$ cat src/rtl/sram_arbiter_if.sv
// Bundle of the core, host and SRAM-side signals around sram_arbiter.
// master = requesters plus the SRAM macro; slave = the arbiter itself.
interface sram_arbiter_if #(
    parameter int ADDR_W = 10,
    parameter int DATA_W = 32
);
    logic              core_req;
    logic              core_we;
    logic [ADDR_W-1:0] core_addr;
    logic [DATA_W-1:0] core_wdata;
    logic [DATA_W-1:0] core_rdata;
    logic              core_ready;
    logic              core_stall;

    logic              host_req;
    logic              host_we;
    logic [ADDR_W-1:0] host_addr;
    logic [DATA_W-1:0] host_wdata;
    logic [DATA_W-1:0] host_rdata;
    logic              host_ready;

    logic              sram_en;
    logic              sram_we;
    logic [ADDR_W-1:0] sram_addr;
    logic [DATA_W-1:0] sram_wdata;
    logic [DATA_W-1:0] sram_rdata;

    modport master (
        output core_req, core_we, core_addr, core_wdata,
        output host_req, host_we, host_addr, host_wdata,
        output sram_rdata,
        input  core_rdata, core_ready, core_stall,
        input  host_rdata, host_ready,
        input  sram_en, sram_we, sram_addr, sram_wdata
    );

    modport slave (
        input  core_req, core_we, core_addr, core_wdata,
        input  host_req, host_we, host_addr, host_wdata,
        input  sram_rdata,
        output core_rdata, core_ready, core_stall,
        output host_rdata, host_ready,
        output sram_en, sram_we, sram_addr, sram_wdata
    );
endinterface

$ cat src/rtl/sram_arbiter.sv
// Shares the single-port data SRAM between the core load/store path and the host/debug port.
// One access per two cycles: grant and drive the SRAM in IDLE, return data and ready in RESP.
module sram_arbiter #(
    parameter int ADDR_W        = 10,
    parameter int DATA_W        = 32,
    parameter bit CORE_PRIORITY = 1'b0
) (
    input  logic          clk,
    input  logic          rstn,
    sram_arbiter_if.slave arb
);

    typedef enum logic {
        IDLE,
        RESP
    } state_t;

    state_t            state_q, state_d;
    logic              ownerHost_q, ownerHost_d;
    logic              lastHost_q, lastHost_d;
    logic              opWrite_q, opWrite_d;
    logic [DATA_W-1:0] coreHeld_q, coreHeld_d;
    logic [DATA_W-1:0] hostHeld_q, hostHeld_d;

    logic              grantCore;
    logic              grantHost;
    logic              sramEn;
    logic              sramWe;
    logic [ADDR_W-1:0] sramAddr;
    logic [DATA_W-1:0] sramWdata;
    logic              coreReady;
    logic              hostReady;
    logic [DATA_W-1:0] coreRdata;
    logic [DATA_W-1:0] hostRdata;

    always_comb begin
        state_d     = state_q;
        ownerHost_d = ownerHost_q;
        lastHost_d  = lastHost_q;
        opWrite_d   = opWrite_q;
        coreHeld_d  = coreHeld_q;
        hostHeld_d  = hostHeld_q;
        grantCore   = 1'b0;
        grantHost   = 1'b0;
        sramEn      = 1'b0;
        sramWe      = 1'b0;
        sramAddr    = '0;
        sramWdata   = '0;
        coreReady   = 1'b0;
        hostReady   = 1'b0;
        coreRdata   = coreHeld_q;
        hostRdata   = hostHeld_q;

        case (state_q)
            IDLE: begin
                // On a conflict the core wins if prioritised or if the host had the last grant.
                if (arb.core_req && (!arb.host_req || CORE_PRIORITY || lastHost_q)) begin
                    grantCore = 1'b1;
                end else if (arb.host_req) begin
                    grantHost = 1'b1;
                end

                if (grantCore || grantHost) begin
                    sramEn      = 1'b1;
                    sramWe      = grantHost ? arb.host_we    : arb.core_we;
                    sramAddr    = grantHost ? arb.host_addr  : arb.core_addr;
                    sramWdata   = grantHost ? arb.host_wdata : arb.core_wdata;
                    state_d     = RESP;
                    ownerHost_d = grantHost;
                    lastHost_d  = grantHost;
                    opWrite_d   = sramWe;
                end
            end

            RESP: begin
                state_d = IDLE;
                // Read data is forwarded straight from the SRAM and captured for later cycles.
                if (ownerHost_q) begin
                    hostReady = 1'b1;
                    if (!opWrite_q) begin
                        hostRdata  = arb.sram_rdata;
                        hostHeld_d = arb.sram_rdata;
                    end
                end else begin
                    coreReady = 1'b1;
                    if (!opWrite_q) begin
                        coreRdata  = arb.sram_rdata;
                        coreHeld_d = arb.sram_rdata;
                    end
                end
            end

            default: begin
                state_d = IDLE;
            end
        endcase
    end

    always_ff @(posedge clk or negedge rstn) begin
        if (!rstn) begin
            state_q     <= IDLE;
            ownerHost_q <= 1'b0;
            lastHost_q  <= 1'b1;
            opWrite_q   <= 1'b0;
            coreHeld_q  <= '0;
            hostHeld_q  <= '0;
        end else begin
            state_q     <= state_d;
            ownerHost_q <= ownerHost_d;
            lastHost_q  <= lastHost_d;
            opWrite_q   <= opWrite_d;
            coreHeld_q  <= coreHeld_d;
            hostHeld_q  <= hostHeld_d;
        end
    end

    // IDLE drives the SRAM from live requests, so outputs are forced quiet while reset is held.
    assign arb.sram_en    = rstn & sramEn;
    assign arb.sram_we    = rstn & sramWe;
    assign arb.sram_addr  = rstn ? sramAddr  : '0;
    assign arb.sram_wdata = rstn ? sramWdata : '0;

    assign arb.core_ready = coreReady;
    assign arb.host_ready = hostReady;
    assign arb.core_rdata = coreRdata;
    assign arb.host_rdata = hostRdata;
    assign arb.core_stall = rstn & arb.core_req & ~coreReady;

endmodule
$ cat src/flat_wrapper.sv
// flat-port wrapper written by rule: the top's interface ports become plain ports
module sram_arbiter_flat 
#(
    parameter int ADDR_W        = 10,
    parameter int DATA_W        = 32,
    parameter bit CORE_PRIORITY = 1'b0
)
  (clk, rstn, arb_core_req, arb_core_we, arb_core_addr, arb_core_wdata, arb_host_req, arb_host_we, arb_host_addr, arb_host_wdata, arb_sram_rdata, arb_core_rdata, arb_core_ready, arb_core_stall, arb_host_rdata, arb_host_ready, arb_sram_en, arb_sram_we, arb_sram_addr, arb_sram_wdata);
  sram_arbiter_if #(.ADDR_W(ADDR_W), .DATA_W(DATA_W)) arb_i ();
  input  logic clk;
  input  logic rstn;
  input wire logic [$bits(arb_i.core_req)-1:0] arb_core_req;
  input wire logic [$bits(arb_i.core_we)-1:0] arb_core_we;
  input wire logic [$bits(arb_i.core_addr)-1:0] arb_core_addr;
  input wire logic [$bits(arb_i.core_wdata)-1:0] arb_core_wdata;
  input wire logic [$bits(arb_i.host_req)-1:0] arb_host_req;
  input wire logic [$bits(arb_i.host_we)-1:0] arb_host_we;
  input wire logic [$bits(arb_i.host_addr)-1:0] arb_host_addr;
  input wire logic [$bits(arb_i.host_wdata)-1:0] arb_host_wdata;
  input wire logic [$bits(arb_i.sram_rdata)-1:0] arb_sram_rdata;
  output wire logic [$bits(arb_i.core_rdata)-1:0] arb_core_rdata;
  output wire logic [$bits(arb_i.core_ready)-1:0] arb_core_ready;
  output wire logic [$bits(arb_i.core_stall)-1:0] arb_core_stall;
  output wire logic [$bits(arb_i.host_rdata)-1:0] arb_host_rdata;
  output wire logic [$bits(arb_i.host_ready)-1:0] arb_host_ready;
  output wire logic [$bits(arb_i.sram_en)-1:0] arb_sram_en;
  output wire logic [$bits(arb_i.sram_we)-1:0] arb_sram_we;
  output wire logic [$bits(arb_i.sram_addr)-1:0] arb_sram_addr;
  output wire logic [$bits(arb_i.sram_wdata)-1:0] arb_sram_wdata;
  assign arb_i.core_req = arb_core_req;
  assign arb_i.core_we = arb_core_we;
  assign arb_i.core_addr = arb_core_addr;
  assign arb_i.core_wdata = arb_core_wdata;
  assign arb_i.host_req = arb_host_req;
  assign arb_i.host_we = arb_host_we;
  assign arb_i.host_addr = arb_host_addr;
  assign arb_i.host_wdata = arb_host_wdata;
  assign arb_i.sram_rdata = arb_sram_rdata;
  assign arb_core_rdata = arb_i.core_rdata;
  assign arb_core_ready = arb_i.core_ready;
  assign arb_core_stall = arb_i.core_stall;
  assign arb_host_rdata = arb_i.host_rdata;
  assign arb_host_ready = arb_i.host_ready;
  assign arb_sram_en = arb_i.sram_en;
  assign arb_sram_we = arb_i.sram_we;
  assign arb_sram_addr = arb_i.sram_addr;
  assign arb_sram_wdata = arb_i.sram_wdata;
  sram_arbiter #(.ADDR_W(ADDR_W), .DATA_W(DATA_W), .CORE_PRIORITY(CORE_PRIORITY)) u_core (.clk(clk), .rstn(rstn), .arb(arb_i));
endmodule
$ cat config.mk
export PLATFORM = asap7
export DESIGN_NAME = sram_arbiter_flat
export DESIGN_NICKNAME = d
export VERILOG_FILES = /design/src/rtl/sram_arbiter_if.sv /design/src/rtl/sram_arbiter.sv /design/src/flat_wrapper.sv
export SDC_FILE = /design/constraint.sdc
export NUM_CORES = 1
export LEC_CHECK = 0
export BUFFER_PORTS_ARGS = -buffer_cell BUFx4_ASAP7_75t_R
export CAP_MARGIN = 20
export CORE_ASPECT_RATIO = 1.1
export CORE_UTILIZATION = 47
export CORNER = BC
export DETAILED_ROUTE_END_ITERATION = 7
export PLACE_DENSITY = 0.83
export SYNTH_ARGS = -nofsm -noshare
export SYNTH_HDL_FRONTEND = slang
export SYNTH_SLANG_ARGS = --single-unit
$ cat constraint.sdc
# times in ps, capacitances in fF
create_clock -name clk -period 170 [get_ports clk]
set_input_delay 8.5 -clock clk [delete_from_list [all_inputs] [get_ports clk]]
set_output_delay 8.5 -clock clk [all_outputs]
set_load 2 [all_outputs]
$ cat asap7_excerpts/config.mk
# Some lines of asap7/config.mk
# The design's config.mk overrides what is set with ?=.
export DONT_USE_CELLS          = *x1p*_ASAP7* *xp*_ASAP7*
export DONT_USE_CELLS          += SDF* ICG*
export IO_PLACER_H             ?= M4
export IO_PLACER_V             ?= M5
export MIN_ROUTING_LAYER       ?= M2
export MIN_CLK_ROUTING_LAYER   ?= M4
export MAX_ROUTING_LAYER       ?= M7
$ cat asap7_excerpts/tech.lef
# Some lines of asap7/lef/asap7_tech_1x_201209.lef
LAYER M1
  TYPE ROUTING ;
  DIRECTION VERTICAL ;
  PITCH 0.036 ;
  WIDTH 0.018 ;
END M1
LAYER M2
  TYPE ROUTING ;
  DIRECTION HORIZONTAL ;
  WIDTH 0.018 ;
  PITCH 0.045 0.036 ;
END M2
LAYER M3
  TYPE ROUTING ;
  DIRECTION VERTICAL ;
  PITCH 0.036 ;
  WIDTH 0.018 ;
END M3
LAYER M4
  TYPE ROUTING ;
  DIRECTION HORIZONTAL ;
  PITCH 0.048 ;
  WIDTH 0.024 ;
END M4
LAYER M5
  TYPE ROUTING ;
  DIRECTION VERTICAL ;
  PITCH 0.048 ;
  WIDTH 0.024 ;
END M5
LAYER M6
  TYPE ROUTING ;
  DIRECTION HORIZONTAL ;
  PITCH 0.064 ;
  WIDTH 0.032 ;
END M6
LAYER M7
  TYPE ROUTING ;
  DIRECTION VERTICAL ;
  PITCH 0.064 ;
  WIDTH 0.032 ;
  TYPE ROUTING ;
  DIRECTION VERTICAL ;
END M7
# Some lines of asap7/lef/asap7sc7p5t_28_R_1x_220121a.lef
SITE asap7sc7p5t
  CLASS CORE ;
  SIZE 0.054 BY 0.270 ;
END asap7sc7p5t
$ cat asap7_excerpts/setRC.tcl
# Some lines of asap7/setRC.tcl
# kohm/um and fF/um, for estimates until the routed wires are extracted.
set_layer_rc -layer M2 -resistance 4.62311E-02 -capacitance 1.84542E-01
set_layer_rc -layer M3 -resistance 3.63251E-02 -capacitance 1.53955E-01
set_layer_rc -layer M4 -resistance 2.03083E-02 -capacitance 1.89434E-01
set_layer_rc -layer M5 -resistance 1.93005E-02 -capacitance 1.71593E-01
set_layer_rc -layer M6 -resistance 1.18619E-02 -capacitance 1.76146E-01
set_layer_rc -layer M7 -resistance 1.25311E-02 -capacitance 1.47030E-01
set_wire_rc -signal -resistance 3.23151E-02 -capacitance 1.73323E-01
set_wire_rc -clock -resistance 5.13971E-02 -capacitance 1.44549E-01
$ cat asap7_excerpts/cells.lib
/* An excerpt, not the whole library; the values are those that the flow read. Cells: for some kinds
   of gate, the type with the most instances after synthesis of run 1. Some cells of the worst setup
   path after layout of run 1 are included. Delay tables are given for some arcs of that path. Where
   several tables fit an arc's edges, the slowest sets its delay; tables that set no delay on this
   path are left out. Further tables are examples, with their first few index points only. All files
   have the units and conditions of the first. Everything else is left out. */
/* asap7/lib/NLDM/asap7sc7p5t_INVBUF_RVT_FF_nldm_220122.lib.gz */
library (asap7sc7p5t_INVBUF_RVT_FF_nldm_211120) {
  delay_model : table_lookup;
  capacitive_load_unit (1,ff);
  leakage_power_unit : "1pW";
  time_unit : "1ps";
  voltage_unit : "1V";
  nom_temperature : 0;
  nom_voltage : 0.77;
  operating_conditions (PVT_0P77V_0C) {
    process : 1;
    temperature : 0;
    voltage : 0.77;
  }
  lu_table_template (delay_template_7x7_x1) {
    variable_1 : input_net_transition;
    variable_2 : total_output_net_capacitance;
  }
  cell (BUFx6f_ASAP7_75t_R) {
    area : 0.1458;
    pin (Y) {
      direction : output;
      function : "A";
      timing () {
        related_pin : "A";
        timing_sense : positive_unate;
        timing_type : combinational;
        cell_fall (delay_template_7x7_x1) {
          index_1 ("5, 10, 20, 40, 80, 160, 320");
          index_2 ("2.88, 5.76, 11.52, 23.04, 46.08, 92.16, 184.32");
          values ( \
            "11.6621, 13.293, 16.0337, 20.8956, 30.1405, 48.369, 84.7359", \
            "13.3651, 14.9841, 17.745, 22.5971, 31.841, 50.0699, 86.4332", \
            "16.4406, 18.0847, 20.795, 25.6444, 34.9128, 53.1437, 89.5148", \
            "20.8547, 22.59, 25.426, 30.38, 39.6808, 57.9089, 94.2168", \
            "27.0463, 28.9333, 31.9833, 37.1106, 46.4456, 64.7215, 101.006", \
            "35.7222, 37.8226, 41.1084, 46.4533, 55.8543, 74.0139, 110.301", \
            "48.2373, 50.5824, 54.2681, 60.1279, 69.7688, 87.9994, 124.265" \
          );
        }
      }
    }
    pin (A) {
      direction : input;
      capacitance : 1.33316;
    }
  }
}
/* asap7/lib/NLDM/asap7sc7p5t_OA_RVT_FF_nldm_211120.lib.gz */
library (asap7sc7p5t_OA_RVT_FF_nldm_211120) {
  lu_table_template (delay_template_7x7_x1) {
    variable_1 : input_net_transition;
    variable_2 : total_output_net_capacitance;
  }
  power_lut_template (power_template_7x7_x1) {
    variable_1 : input_transition_time;
    variable_2 : total_output_net_capacitance;
  }
  cell (OA21x2_ASAP7_75t_R) {
    area : 0.10206;
    leakage_power () {
      value : 118.393;
    }
    pin (Y) {
      direction : output;
      function : "(A1 * B) + (A2 * B)";
      timing () {
        related_pin : "B";
        timing_sense : positive_unate;
        timing_type : combinational;
        when : "(A1 * !A2)";
        cell_rise (delay_template_7x7_x1) {
          index_1 ("5, 10, 20, 40, 80, 160, 320");
          index_2 ("1.44, 2.88, 5.76, 11.52, 23.04, 46.08, 92.16");
          values ( \
            "16.2206, 18.7715, 23.1502, 31.1067, 46.4611, 76.8978, 137.659", \
            "17.1387, 19.688, 24.067, 32.0298, 47.3849, 77.8255, 138.587", \
            "18.9316, 21.4773, 25.8598, 33.8223, 49.1643, 79.6105, 140.368", \
            "21.713, 24.3251, 28.7729, 36.8195, 52.1936, 82.6403, 143.418", \
            "25.7161, 28.3808, 32.8934, 40.9589, 56.4464, 86.9932, 147.727", \
            "31.0501, 33.8855, 38.5195, 46.6284, 62.1785, 92.6434, 153.608", \
            "37.5161, 40.666, 45.6937, 54.1401, 69.7116, 100.244, 161.192" \
          );
        }
      }
      internal_power () {
        related_pin : "B";
        when : "(!A1 * A2)";
        rise_power (power_template_7x7_x1) {
          index_1 ("5, 10");
          index_2 ("1.44, 2.88");
          values ( \
            "0.2211, 0.231332", \
            "0.215092, 0.224645" \
          );
        }
      }
    }
    pin (A1) {
      direction : input;
      capacitance : 0.618357;
    }
    pin (A2) {
      direction : input;
      capacitance : 0.64849;
    }
    pin (B) {
      direction : input;
      capacitance : 0.636321;
    }
  }
}
/* asap7/lib/NLDM/asap7sc7p5t_SIMPLE_RVT_FF_nldm_211120.lib.gz */
library (asap7sc7p5t_SIMPLE_RVT_FF_nldm_250407) {
  cell (AND2x2_ASAP7_75t_R) {
    area : 0.08748;
    cell_leakage_power : 91.3895;
    leakage_power () {
      value : 91.3895;
    }
    pin (Y) {
      direction : output;
      function : "(A * B)";
    }
    pin (A) {
      direction : input;
      capacitance : 0.565527;
    }
    pin (B) {
      direction : input;
      capacitance : 0.577011;
    }
  }
  cell (NAND2x1_ASAP7_75t_R) {
    area : 0.08748;
    cell_leakage_power : 73.0228;
    leakage_power () {
      value : 73.0228;
    }
    pin (Y) {
      direction : output;
      function : "(!A) + (!B)";
    }
    pin (A) {
      direction : input;
      capacitance : 1.07898;
    }
    pin (B) {
      direction : input;
      capacitance : 1.08055;
    }
  }
}
/* asap7/lib/NLDM/asap7sc7p5t_SEQ_RVT_FF_nldm_220123.lib */
library (asap7sc7p5t_SEQ_RVT_FF_nldm_220123) {
  lu_table_template (delay_template_7x7) {
    variable_1 : input_net_transition;
    variable_2 : total_output_net_capacitance;
  }
  power_lut_template (passive_power_template_7x1) {
    variable_1 : input_transition_time;
  }
  cell (DFFASRHQNx1_ASAP7_75t_R) {
    area : 0.37908;
    leakage_power () {
      value : 190.671;
    }
    pin (QN) {
      direction : output;
      function : "IQN";
      timing () {
        related_pin : "CLK";
        timing_sense : non_unate;
        timing_type : rising_edge;
        cell_rise (delay_template_7x7) {
          index_1 ("5, 10, 20, 40, 80, 160, 320");
          index_2 ("0.72, 1.44, 2.88, 5.76, 11.52, 23.04, 46.08");
          values ( \
            "36.9439, 40.4758, 46.3054, 55.9834, 72.4464, 103.23, 163.707", \
            "38.459, 42.001, 47.8334, 57.5094, 74.0094, 104.727, 165.441", \
            "41.1668, 44.7092, 50.5411, 60.2201, 76.7139, 107.432, 168.159", \
            "45.1073, 48.6359, 54.4694, 64.1477, 80.6348, 111.372, 172.001", \
            "50.24, 53.786, 59.6159, 69.2883, 85.7843, 116.456, 177.253", \
            "56.9003, 60.432, 66.263, 75.9417, 92.3965, 123.158, 183.723", \
            "64.9872, 68.507, 74.3301, 83.9773, 100.474, 131.281, 191.669" \
          );
        }
      }
    }
    pin (CLK) {
      direction : input;
      capacitance : 0.503152;
      internal_power () {
        when : "(!D * !RESETN * !SETN * !QN)";
        rise_power (passive_power_template_7x1) {
          index_1 ("5, 10");
          values ( \
            "0.3345, 0.32966" \
          );
        }
      }
    }
    pin (D) {
      direction : input;
      capacitance : 0.623429;
    }
    pin (RESETN) {
      direction : input;
      capacitance : 0.802909;
    }
    pin (SETN) {
      direction : input;
      capacitance : 1.16446;
    }
    ff (IQN,IQNN) {
      clear : "!SETN";
      clocked_on : "CLK";
      next_state : "!D";
      preset : "!RESETN";
    }
  }
}
Word level (Yosys, flattened, before mapping). Cells that the tools add are included.

Word-level logic and storage cells: 46. Register bits after elaboration: 68.

Bitwise gates (word level): 6. Mux-type cells: 29. Reduce and logical (&&, ||, !) cells: 5.

Operators with widths (count): 32-bit 2-to-1 mux (10); 10-bit 2-to-1 mux (4); 1-bit 2-to-1 mux (14); 1-bit AND (4); 1-bit logical OR (2); 1-bit inverter (2); 1-bit case mux with 2 select lines (1); 2-bit AND reduction (1); 1-bit logical AND (1); 1-bit logical NOT (1).

Longest topological paths before layout. Gate-level depths: netlist of run 1.

Depth in word-level cells: 9. Mapped depth: 6.

Worst setup path before layout of run 1. No wires, ideal clock.

Path kind: register -> register. From: register u_core.ownerHost_q. To: register u_core.coreHeld_q[10]. Stages on the path, launching flop included: 7. Path buffers: 2. Data required time: 154.9 ps. Data arrival time: 148.2 ps. Path slack: 6.6 ps. Cell sequence: DFFASRHQNx1 -> INVx1 -> OR3x1 -> BUFx6f -> BUFx6f -> NAND2x1 -> OA21x2.

Word-level cells in the longest chain between the ends: 2.

Ends and longest elaborated chain: start: declaration (line sram_arbiter.sv:19) `logic ownerHost_q, ownerHost_d;`; start signal: assignment (line sram_arbiter.sv:109) `ownerHost_q <= ownerHost_d;`; 32-bit 2-to-1 mux (2 in a row); net arb_core_rdata[10] (line flat_wrapper.sv:21) `output wire logic [$bits(arb_i.core_rdata)-1:0] arb_core_rdata;`; end signal: assignment (line sram_arbiter.sv:112) `coreHeld_q <= coreHeld_d;`; end: declaration (line sram_arbiter.sv:22) `logic [DATA_W-1:0] coreHeld_q, coreHeld_d;`.

The timed path passes the listed nets, and every way through them passes these cells. A chain may end at the register's enable or synchronous reset.

Final worst setup path of run 1.
From: register u_core.ownerHost_q. To: output arb_core_rdata[17].

Word-level cells in the longest chain between the ends: 2.

Ends and longest elaborated chain: 32-bit 2-to-1 mux (line sram_arbiter.sv:78) `if (ownerHost_q) begin`; 32-bit 2-to-1 mux (line sram_arbiter.sv:54) `case (state_q)`; end: declaration (line flat_wrapper.sv:21).

No other way between the ends.

Cells and area after synthesis of run 1, for the excerpt's cell types.
Cells by type: OA21x2 (count 108, area 11.022 um^2); AND2x2 (count 85, area 7.436 um^2); DFFASRHQNx1 (count 68, area 25.777 um^2); NAND2x1 (count 65, area 5.686 um^2); BUFx6f (count 7, area 1.021 um^2); types not in the excerpt (18) (count 38, area 3.528 um^2); total (count 371, area 54.471 um^2).

Worst setup path after layout of run 1, arc by arc. Extracted parasitics: loads include the wires, and delays are computed at the effective capacitance, not at the whole load.

Path kind: register -> output. Clock arrival at the launching flip-flop: 46.2 ps.

Arcs: DFFASRHQNx1 (pins CLK->QN, edge in and out rise->rise, input wire delay 0.0 ps, input transition 17.2 ps, fanout 2, load 1.83 fF, arc delay 45.4 ps); INVx1 (pins A->Y, edge in and out rise->fall, input wire delay 0.2 ps, input transition 21.1 ps, fanout 3, load 2.82 fF, arc delay 14.3 ps); OR3x2 (pins A->Y, edge in and out fall->fall, input wire delay 0.2 ps, input transition 18.7 ps, fanout 6, load 10.03 fF, arc delay 39.0 ps); BUFx6f (pins A->Y, edge in and out fall->fall, input wire delay 1.9 ps, input transition 34.7 ps, fanout 11, load 11.22 fF, arc delay 23.2 ps); NAND2x1 (pins B->Y, edge in and out fall->rise, input wire delay 2.0 ps, input transition 16.0 ps, fanout 1, load 1.25 fF, arc delay 11.0 ps); OA21x2 (pins B->Y, edge in and out rise->rise, input wire delay 0.2 ps, input transition 14.9 ps, fanout 2, load 1.57 fF, arc delay 18.2 ps); BUFx4 (pins A->Y, edge in and out rise->rise, input wire delay 0.1 ps, input transition 9.1 ps, fanout 1, load 2.25 fF, arc delay 18.6 ps).

Data arrival time: 220.7 ps. Data required time: 161.5 ps. Path slack: -59.2 ps.

==> metrics.yaml, run 1 <==
yosys:
  syn_inst: 371
  synth_commonest_cells: "OA21x2, AND2x2, DFFASRHQNx1"
  synth_top_area_frac: 0.473
  ys_seq_area_frac: 0.473
  synth_area_leader_cell: "DFFASRHQNx1"
  synthArstFlopShare: 1.00
  yosys_warnings: 1
  synth.cell_area_um2: 54.5
  synth_area_per_cell_um2: 0.147
  ys_ff_latch: 68
  synth_cell_types: 23
  synthTopCellsByArea: "DFFASRHQNx1, OA21x2, AND2x2"
  synth-main-ff-cell: "DFFASRHQNx1"
  synth_most_common_cell: "OA21x2"
drt:
  vias: 5694
  vias_per_cell: 6.54
  drt_pass1_iterations: 4
  drt-m2-wl_um: 611
  finalWirelength_um: 2210
  dr.max_layer_used: "M5"
  drcViolationCount: 0
  antenna_left: 0
  m3_length_um: 1180
  drtIter0Drc: 172
  wl_m4_um: 297
  drt-wirelength-per-cell_um: 2.54
outcome:
  outcome: "finished, violations left"
  violations: "negative setup slack"
clocking:
  insertion_delay_ps: 46
  cts_buffers: 9
  cts.sinks: 68
  cts_tree: "done"
  ctsHtreeMaxLevel: 3
  clk_pin_slew_ps: 20
  cts_root_buffer: "BUFx4"
  cts_buffer_depth: 2
cells_and_area:
  fillers: 345
  area_growth_pct: 84.0
  fin_area_um2: 100
  fin_nets: 906
  layout-drive-gt1-share: 0.777
  antenna_cells: 0
timing:
  finalHoldViolCount: 0
  setup_slack_ps: -59.2
  relSlewSlack: 0.530
  worst_slew_pin_slew_ps: 150
  min_period_ps: 229
  max_freq_mhz: 4360
  setup_viol: 124
  period_share: 1.35
  rsz0062_at_grt: "true"
  finalClockSkew_ps: 2.17
  report.final.slew_viol_count: 0
hold_path:
  hp-class: "in2reg"
  min_to: "u_core.coreHeld_q[4]"
  worstHoldStart: "arb_sram_rdata[4]"
  hold_path_depth: 4
setup_path:
  worst-path-stages: 6
  cp_data_required_time_ps: 162
  max_stage_delay_ps: 45
  reg2reg_to: "u_core.hostHeld_q[9]"
  r2r_setup_slack_ps: -14
  ff2ff_path_depth: 8
  crit_chain: "INVx1 > OR3x2 > BUFx6f > NAND2x1 > OA21x2 > BUFx4"
  rr_startpoint: "u_core.state_q"
  start_kind: "register"
  crit_arrival_ps: 221
  path_max_fanout: 11
  cpLargestDelayFamily: "buffers and inverters"
  worstSetupPathType: "reg2out"
  worst-path-buf-inv: 3
  cpMaxStageDelayCell: "DFFASRHQNx1"
  endpoint_kind: "primary output"
power:
  ir_drop_v: 0.0230
  p_leak_nw: 71.9
  cellPowerDensity_nw_per_um2: 40200
floorplanning:
  die_area_um2: 163
  num_io_pins: 233
  fp.dieW_um: 12.3
  core_area_um2: 113
  die_y_um: 13.3
  start_util: 0.482
  rows: 41
placed_design:
  globalplace.congestion: 0.574
  place_hpwl_um: 1250
  placed_area_um2: 83.2
  port_buffers: 232
  dp_worst_setup_slack_ps: -5.26
global_routing:
  grt_pass1_wl_um: 2990
  grt_pass1_vias: 5292
  grt_max_degree: 69
  grt_usage: 0.147
  gr-total-overflow: 0
run:
  maxCapViolations: 0
## repair_timing
| action | in CTS | in global routing |
|---|---|---|
| pin swaps | 37 | 40 |
| endpoints found under the setup margin | 110 | 123 |
| hold buffers | 68 | 0 |
| gates cloned | 16 | 3 |
| resized for setup | 204 | 26 |
| setup buffers | 11 | 12 |
| endpoints found under the hold margin | 67 | 0 |
## layout make-up
type | instances | area (um2) | area share
tie cells | 68 | 2.97 | 0.0297
well taps | 82 | 2.39 | 0.0239
clock buffers | 11 | 1.27 | 0.0127
inverters | 4 | 0.204 | 0.00204
flip-flops and latches | 68 | 25.8 | 0.257
repair buffers | 352 | 38.0 | 0.379
clock inverters | 5 | 0.423 | 0.00422
multi-input cells | 281 | 29.2 | 0.291
## where the power goes
group	leakage (nW)	total [mW]	switching, mW	internal, mW
clock	1.30	0.447	0.250	0.198
sequential	8.38	1.26	0.209	1.05
combinational	62.3	2.32	0.900	1.42
total	71.9	4.03	1.36	2.67
## layout by cell type, fill, tap and decap left out, types with 2 or more instances in the layout
cell	synthesis	routed
BUFx2	8	68
INVx3	1	4
TIEHIx1	1	68
NAND2x2	1	36
BUFx4	0	160
NAND2x1	65	31
INVx1	3	3
DFFASRHQNx1	68	68
NOR2x2	1	2
BUFx8	0	2
BUFx6f	7	99
AND2x6	0	2
AND2x4	1	7
AND2x2	85	84
OA21x2	108	108
OA211x2	2	2
BUFx3	6	30
INVx5	0	2
BUFx4f	5	3
OR3x2	0	2
OAI21x1	2	2
## per-layer routing
layer  global-route usage  vias up
M1                      -     1973
M5                 0.0590        0
M7                      0        -
M6                      0        0
M4                 0.0601      144
M2                  0.288     2946
M3                  0.311      631
## sequential cells by signal, indices dropped and copies added, names as in the netlist
register and flops:
u_core.lastHost_q 1, u_core.opWrite_q 1, u_core.ownerHost_q 1, u_core.coreHeld_q 32
u_core.state_q 1, u_core.hostHeld_q 32
## metrics by stage
stage	util	total power, mW	instances	hold WS (ps)	TNS (ps)
after floorplan	-	2.22	438	-17.3	0
after global placement	0.736	3.00	747	32.0	-72.2
after detailed placement	0.736	3.01	747	31.9	-172
after CTS	0.869	3.83	858	5.15	-4791
after global routing	0.887	4.11	871	1.89	-6148
final	0.887	4.03	871	4.16	-5607
## worst register-to-register path: stages (launching register included)
cell	delay, ps
DFFASRHQNx1	48
BUFx3	19
NOR2x2	12
BUFx6f	15
NAND2x2	10
BUFx6f	21
NAND2x2	15
OA21x2	19
BUFx3	13
## cells by family (layout without fill, tap and decap cells)
group | Yosys count | in the layout | synth area share
AOI/OAI and AO/OA | 115 | 115 | 0.217
and+or+nand+nor | 157 | 166 | 0.255
buffers and inverters | 30 | 372 | 0.0535
DFF | 68 | 68 | 0.473
other | 1 | 68 | 0.000803
## worst max-delay path by stage
stage                                   from                    end
after detailed placement      u_core.state_q     arb_sram_wdata[23]
after floorplan           u_core.ownerHost_q  u_core.coreHeld_q[10]
after global placement        u_core.state_q     arb_sram_wdata[18]
after global routing      u_core.ownerHost_q     arb_core_rdata[17]
final                     u_core.ownerHost_q     arb_core_rdata[17]
after CTS                     u_core.state_q     arb_host_rdata[10]
No activity file was read; power rests on OpenSTA's default activity.
==> run 2: changes to the inputs <==
CORE_UTILIZATION = 48   (was 47)
CTS_BUF_LIST = BUFx4_ASAP7_75t_R   (was unset)
PLACE_DENSITY = 0.84   (was 0.83)
SLEW_MARGIN = 20   (was unset)
TNS_END_PERCENT = 50   (was unset)
==> run 2 against run 1 <==
Net effect: the run ends with negative hold slack, negative setup slack unresolved; final area shrank 1.9%; final cell count is 1.6% lower; critical path depth rose by 1; fmax rose by 1.0%; core utilization down 0.72 points; clock power is 12% lower; hold slack worse by 9.1 ps; die area shrank 1.8%; clock skew up 0.65 ps; count of clock-buffer cells in the layout fell by 2; global-route usage decreased by 1.5 points; critical endpoint is now arb_core_rdata[15].
==> metrics.yaml, run 2 (same netlist as run 1, synthesis figures left out) <==
power:
  finalPower_mw: 3.85  # -4.4%
  cellPowerDensity_nw_per_um2: 39200  # -2.6%
  p_leak_nw: 70.0  # -2.7%
  ir_drop_v: 0.0233  # +1.2%
cells_and_area:
  antenna_cells: 0  # unchanged
  area_growth_pct: 80.6
  biggestRegsByFlops: "u_core.coreHeld_q: 32 flops, u_core.hostHeld_q: 32 flops"
  layout_commonest_cell: "BUFx4"
  layout-drive-gt1-share: 0.766  # -0.0105
  fin_nets: 893  # -1.4%
  layout_common_cells: "BUFx4, OA21x2, BUFx6f"
timing:
  finalClockSkew_ps: 2.82  # +0.651 ps
  rsz0062_at_grt: "true"
  relSlewSlack: 0.445  # -0.0851
  worst_slew_pin_slew_ps: 178  # +27.2 ps
  report.final.slew_viol_count: 0  # unchanged
  setup_viol: 114  # -8.1%
  finalHoldViolCount: 2  # +2
  period_share: 1.33  # -0.0140
  setup_slack_ps: -56.8  # +2.37 ps
  max_freq_mhz: 4410  # +1.0%
  timing.hold.ws_ps: -4.98  # -9.14 ps
  min_period_ps: 227  # -2.37 ps
drt:
  drt-wirelength-per-cell_um: 2.37  # -6.9%
  finalWirelength_um: 2030  # -8.4%
  antenna_left: 0  # unchanged
  vias: 5507  # -3.3%
  vias_per_cell: 6.43  # -1.7%
  drtIter0Drc: 84  # -51%
  drcViolationCount: 0  # unchanged
  drt_pass1_iterations: 4  # unchanged
outcome:
  outcome: "finished, violations left"
  violations: "negative hold slack, negative setup slack"
global_routing:
  grt_pass1_wl_um: 2680  # -10%
  grt_usage: 0.132  # -0.0148
  grt_max_degree: 69  # unchanged
  gr-total-overflow: 0  # unchanged
  grt_pass1_vias: 4981  # -5.9%
setup_path:
  crit_arrival_ps: 218  # -2 ps
  start_kind: "register"
  cp_data_required_time_ps: 162  # about the same
  worstSetupStartpoint: "u_core.ownerHost_q"
  endpoint: "arb_core_rdata[15]"
  reg2reg_to: "u_core.hostHeld_q[4]"
  path_max_fanout: 11  # unchanged
  r2r_setup_slack_ps: -11  # +4 ps
  ff2ff_path_depth: 7  # -1
  endpoint_kind: "primary output"
  worstSetupPathType: "reg2out"
  rr_startpoint: "u_core.state_q"
placed_design:
  dp_worst_setup_slack_ps: 1.27  # +6.53 ps
  port_buffers: 232  # unchanged
  globalplace.congestion: 0.557  # -2.8%
  place_hpwl_um: 1220  # -2.4%
hold_path:
  hp-class: "in2async"
floorplanning:
  rows: 41  # unchanged
  core_area_um2: 112  # -1.1%
  fp.dieW_um: 12.2  # -0.88%
  die_area_um2: 160  # -1.8%
  num_io_pins: 233  # unchanged
  die_y_um: 13.2  # -0.89%
  start_util: 0.487  # +0.00515
clocking:
  cts.sinks: 68  # unchanged
  insertion_delay_ps: 47  # about the same
  cts_buffer_depth: 2  # unchanged
  cts_tree: "done"
  clk_pin_slew_ps: 18  # -2 ps
  ctsHtreeMaxLevel: 3  # unchanged
  cts_root_buffer: "BUFx4"
  cts_buffers: 9  # unchanged
run:
  maxCapViolations: 0  # unchanged
run 2: cell count changes in the layout (fill, tap and decap cells not counted), sizes merged:
cell,before,now
AND2,93,86
BUF,363,356
INV,9,10
OR3,2,1
run 2: power by group:
group	switching, mW	internal, mW	leakage (nW)
clock network	0.247	0.147	1.03
registers	0.205	1.05	8.38
logic	0.864	1.34	60.6
total	1.32	2.54	70.0
run 2: worst min path at each step:
| stage | startpoint | endpoint | cells past startpoint |
|---|---|---|---|
| 3_3_place_gp | arb_sram_rdata[19] | u_core.hostHeld_q[19] | 2 |
| 6_report | rstn | u_core.coreHeld_q[2] | 2 |
| 5_1_grt | rstn | u_core.coreHeld_q[2] | 2 |
| 4_1_cts | arb_sram_rdata[18] | u_core.hostHeld_q[18] | 4 |
| 3_5_place_dp | arb_sram_rdata[19] | u_core.hostHeld_q[19] | 2 |
| 2_1_floorplan | rstn | u_core.lastHost_q | 0 |
run 2: cell type report:
type | instances | area, um2
timing repair buffer | 347 | 38.0
multi-input combinational | 273 | 27.6
sequential | 68 | 25.8
fill | 382 | 13.4
tie | 68 | 2.97
tap | 82 | 2.39
clock buffer | 9 | 0.919
clock inverter | 6 | 0.481
inverter | 4 | 0.204
run 2: per-stage QoR:
step                       util  instances  area [um2]  hold WS [ps]  setup TNS (ps)
after detailed placement  0.748        750        83.6          32.0               0
after CTS                 0.837        841        93.6          4.77           -4582
after global placement    0.748        750        83.6          31.9               0
after floorplan               -        438        57.4         -17.3               0
after global routing      0.880        857        98.4         0.198           -5696
final                     0.880        857        98.4         -4.98           -5168
run 2: what timing repair did:
item,CTS,global route
setup buffers,4,11
resized for setup,113,104
hold buffers,68,0
endpoints found under the hold margin,67,0
setup endpoints to repair,110,109
gates cloned,4,6
pin swaps,5,29
run 2: worst max-delay path, stage by stage (launching register included):
cell         delay [ps]
DFFASRHQNx1          45
INVx1                10
OR3x2                30
BUFx6f               18
BUFx12f              16
NAND2x1              10
OA21x2               19
BUFx4                19
run 2: per-layer routing:
layer	track usage	vias to the layer above	routed length [um]
M3	0.277	543	1070
M1	-	1937	-
M5	0.0614	0	138
M2	0.253	2862	595
M7	0	-	0
M4	0.0563	165	227
M6	0	0	0
==> run 3: changes to the inputs <==
GPL_TIMING_DRIVEN = 0   (was unset)
==> run 3 against run 2 <==
Net effect: the flow finishes with violations (negative setup slack); fmax shrank 1.8%; die area unchanged; core utilization up 2.0 points; final cell count increased by 3.5%; sequential power barely moved; largest cell class unchanged; largest power group unchanged.
==> metrics.yaml, run 3 (same netlist as run 1, synthesis figures left out) <==
outcome:
  outcome: "finished, violations left"
  violations: "negative setup slack"
setup_path:
  endpoint_kind: "primary output"
  max_stage_delay_ps: 51  # +5 ps
  worst-path-buf-inv: 4  # unchanged
  cpMaxStageDelayCell: "DFFASRHQNx1"
  path_max_fanout: 10  # -1
  cpLargestDelayFamily: "buffers and inverters"
  crit_chain: "INVx1 > OR3x1 > BUFx6f > BUFx12f > NAND2x1 > OA21x2 > BUFx4"
  worstSetupPathType: "reg2out"
  start_kind: "register"
  crit_arrival_ps: 223  # +4 ps
  cp_data_required_time_ps: 162  # about the same
hold_path:
  hp-class: "in2reg"
power:
  clockPowerShare: 0.104  # +0.002
  p_leak_nw: 71.5  # +2.1%
  cellPowerDensity_nw_per_um2: 38200  # -2.6%
  ir_drop_v: 0.0250  # +7.5%
  seqPwrFrac: 0.321  # -0.005
  combPwrFrac: 0.574  # +0.002
  intPower_mw: 2.57  # +1.4%
  switching_share: 0.330  # -0.0116
  switching_power_mw: 1.27  # -3.7%
cells_and_area:
  biggestRegsByFlops: "u_core.coreHeld_q: 32 flops, u_core.hostHeld_q: 32 flops"
  area_growth_pct: 84.7
  fillers: 355  # -7.1%
  layout_common_cells: "BUFx4, OA21x2, BUFx6f"
  fin_nets: 922  # +3.2%
  layout_commonest_cell: "BUFx4"
  antenna_cells: 0  # unchanged
  fin_cells: 887  # +3.5%
  utilization: 0.900  # +0.0200
  fin_area_um2: 101  # +2.3%
  layout-drive-gt1-share: 0.763  # -0.00372
placed_design:
  port_buffers: 232  # unchanged
  place_inst: 752  # +0.27%
  placed_area_um2: 83.5  # -0.12%
  dp_worst_setup_slack_ps: -13.3  # -14.5 ps
  place_hpwl_um: 1250  # +2.7%
  globalplace.congestion: 0.557  # unchanged
run:
  maxCapViolations: 0  # unchanged
timing:
  finalHoldViolCount: 0  # -2
  relSlewSlack: 0.234  # -0.210
  setup_tns_ps: -5691  # -523 ps
  setup_viol: 113  # -0.88%
  rsz0062_at_grt: "true"
  setup_slack_ps: -61.1  # -4.27 ps
  report.final.slew_viol_count: 0  # unchanged
  finalClockSkew_ps: 4.10  # +1.28 ps
  max_freq_mhz: 4330  # -1.8%
  worst_slew_pin_slew_ps: 245  # +67.3 ps
  period_share: 1.36  # +0.0251
  min_period_ps: 231  # +4.27 ps
clocking:
  cts_buffers: 9  # unchanged
  cts.sinks: 68  # unchanged
  cts_buffer_depth: 2  # unchanged
  ctsHtreeMaxLevel: 3  # unchanged
  cts_root_buffer: "BUFx4"
  cts_tree: "done"
  clk_pin_slew_ps: 20  # +2 ps
  insertion_delay_ps: 49  # about the same
drt:
  vias: 5511  # +0.073%
  drt-wirelength-per-cell_um: 2.22  # -6.3%
  finalWirelength_um: 1970  # -3.1%
  m3_length_um: 985  # -7.8%
  drcViolationCount: 0  # unchanged
  wl_m4_um: 250  # +10%
  vias_per_cell: 6.21  # -3.3%
  drt-m2-wl_um: 612  # +2.9%
  drt_pass1_iterations: 3  # -1
  drtIter0Drc: 65  # -23%
  antenna_left: 0  # unchanged
floorplanning:
  num_io_pins: 233  # unchanged
  start_util: 0.487  # unchanged
  rows: 41  # unchanged
  fp.dieW_um: 12.2  # unchanged
  core_area_um2: 112  # unchanged
  die_area_um2: 160  # unchanged
  die_y_um: 13.2  # unchanged
global_routing:
  grt_max_degree: 68  # -1.4%
  gr-total-overflow: 0  # unchanged
  grt_pass1_wl_um: 2850  # +6.3%
  grt_pass1_vias: 5196  # +4.3%
  grt_usage: 0.141  # +0.00911
==> run 3: cell count changes in the layout (fill, tap and decap cells not counted), sizes merged <==
cell,change
AND2,+1
BUF,+28
OAI21,+1
==> run 3: routing by layer <==
layer | up-vias | share of wire | global-route usage
M1 | 1999 | - | -
M2 | 2826 | 0.31 | 0.289
M3 | 545 | 0.50 | 0.286
M4 | 141 | 0.13 | 0.0553
M5 | 0 | 0.060 | 0.0634
M6 | 0 | 0 | 0
M7 | - | 0 | 0
==> run 3: cell type report <==
| cell class | instances | area (um2) | area share |
|---|---|---|---|
| well taps | 82 | 2.39 | 0.0238 |
| clock inverters | 6 | 0.467 | 0.00464 |
| plain buffers | 25 | 3.76 | 0.0374 |
| inverters | 4 | 0.219 | 0.00217 |
| multi-input cells | 275 | 27.4 | 0.273 |
| clock buffers | 10 | 1.02 | 0.0101 |
| flip-flops and latches | 68 | 25.8 | 0.256 |
| tie cells | 68 | 2.97 | 0.0296 |
| repair buffers | 349 | 36.6 | 0.364 |
==> run 3: timing repair <==
action                     in CTS  in global routing
setup buffers                  19                 11
pin swaps                      22                 21
hold buffers                   75                  0
resized for setup             172                 54
setup endpoints to repair     134                110
gates cloned                   15                  1
hold endpoints to repair      135                  0
==> run 3: worst min-delay path, cell delays in order <==
cell	delay, ps
BUFx2	11
BUFx4	17
BUFx2	13
OA21x2	17
==> run 3: stage by stage <==
stage	power (mW)	hold slack, ps
floorplan	2.22	-17.3
global placement	2.99	31.9
detailed placement	3.01	32.0
CTS	3.65	3.33
global route	3.93	1.75
finish	3.84	4.27
==> run 3: worst paths after layout <==
check	startpoint	to	slack (ps)	cells after the start
max	u_core.opWrite_q	arb_core_rdata[19]	-61	7
max in group asynchronous	rstn	u_core.coreHeld_q[0]	55	5
max reg2reg	u_core.state_q	u_core.hostHeld_q[28]	-6	7
min reg2reg	u_core.coreHeld_q[7]	u_core.coreHeld_q[7]	46	2
min in group asynchronous	rstn	u_core.lastHost_q	7	5
min	arb_sram_rdata[26]	u_core.coreHeld_q[26]	4	4
==> run 3: power groups by stage <==
stage | logic [mW] | registers, mW | clock network, mW
global route | 2.27 | 1.25 | 0.417
detailed placement | 1.80 | 1.21 | 0
floorplan | 1.03 | 1.20 | 0
global placement | 1.79 | 1.20 | 0
CTS | 2.05 | 1.21 | 0.392
finish | 2.21 | 1.23 | 0.400
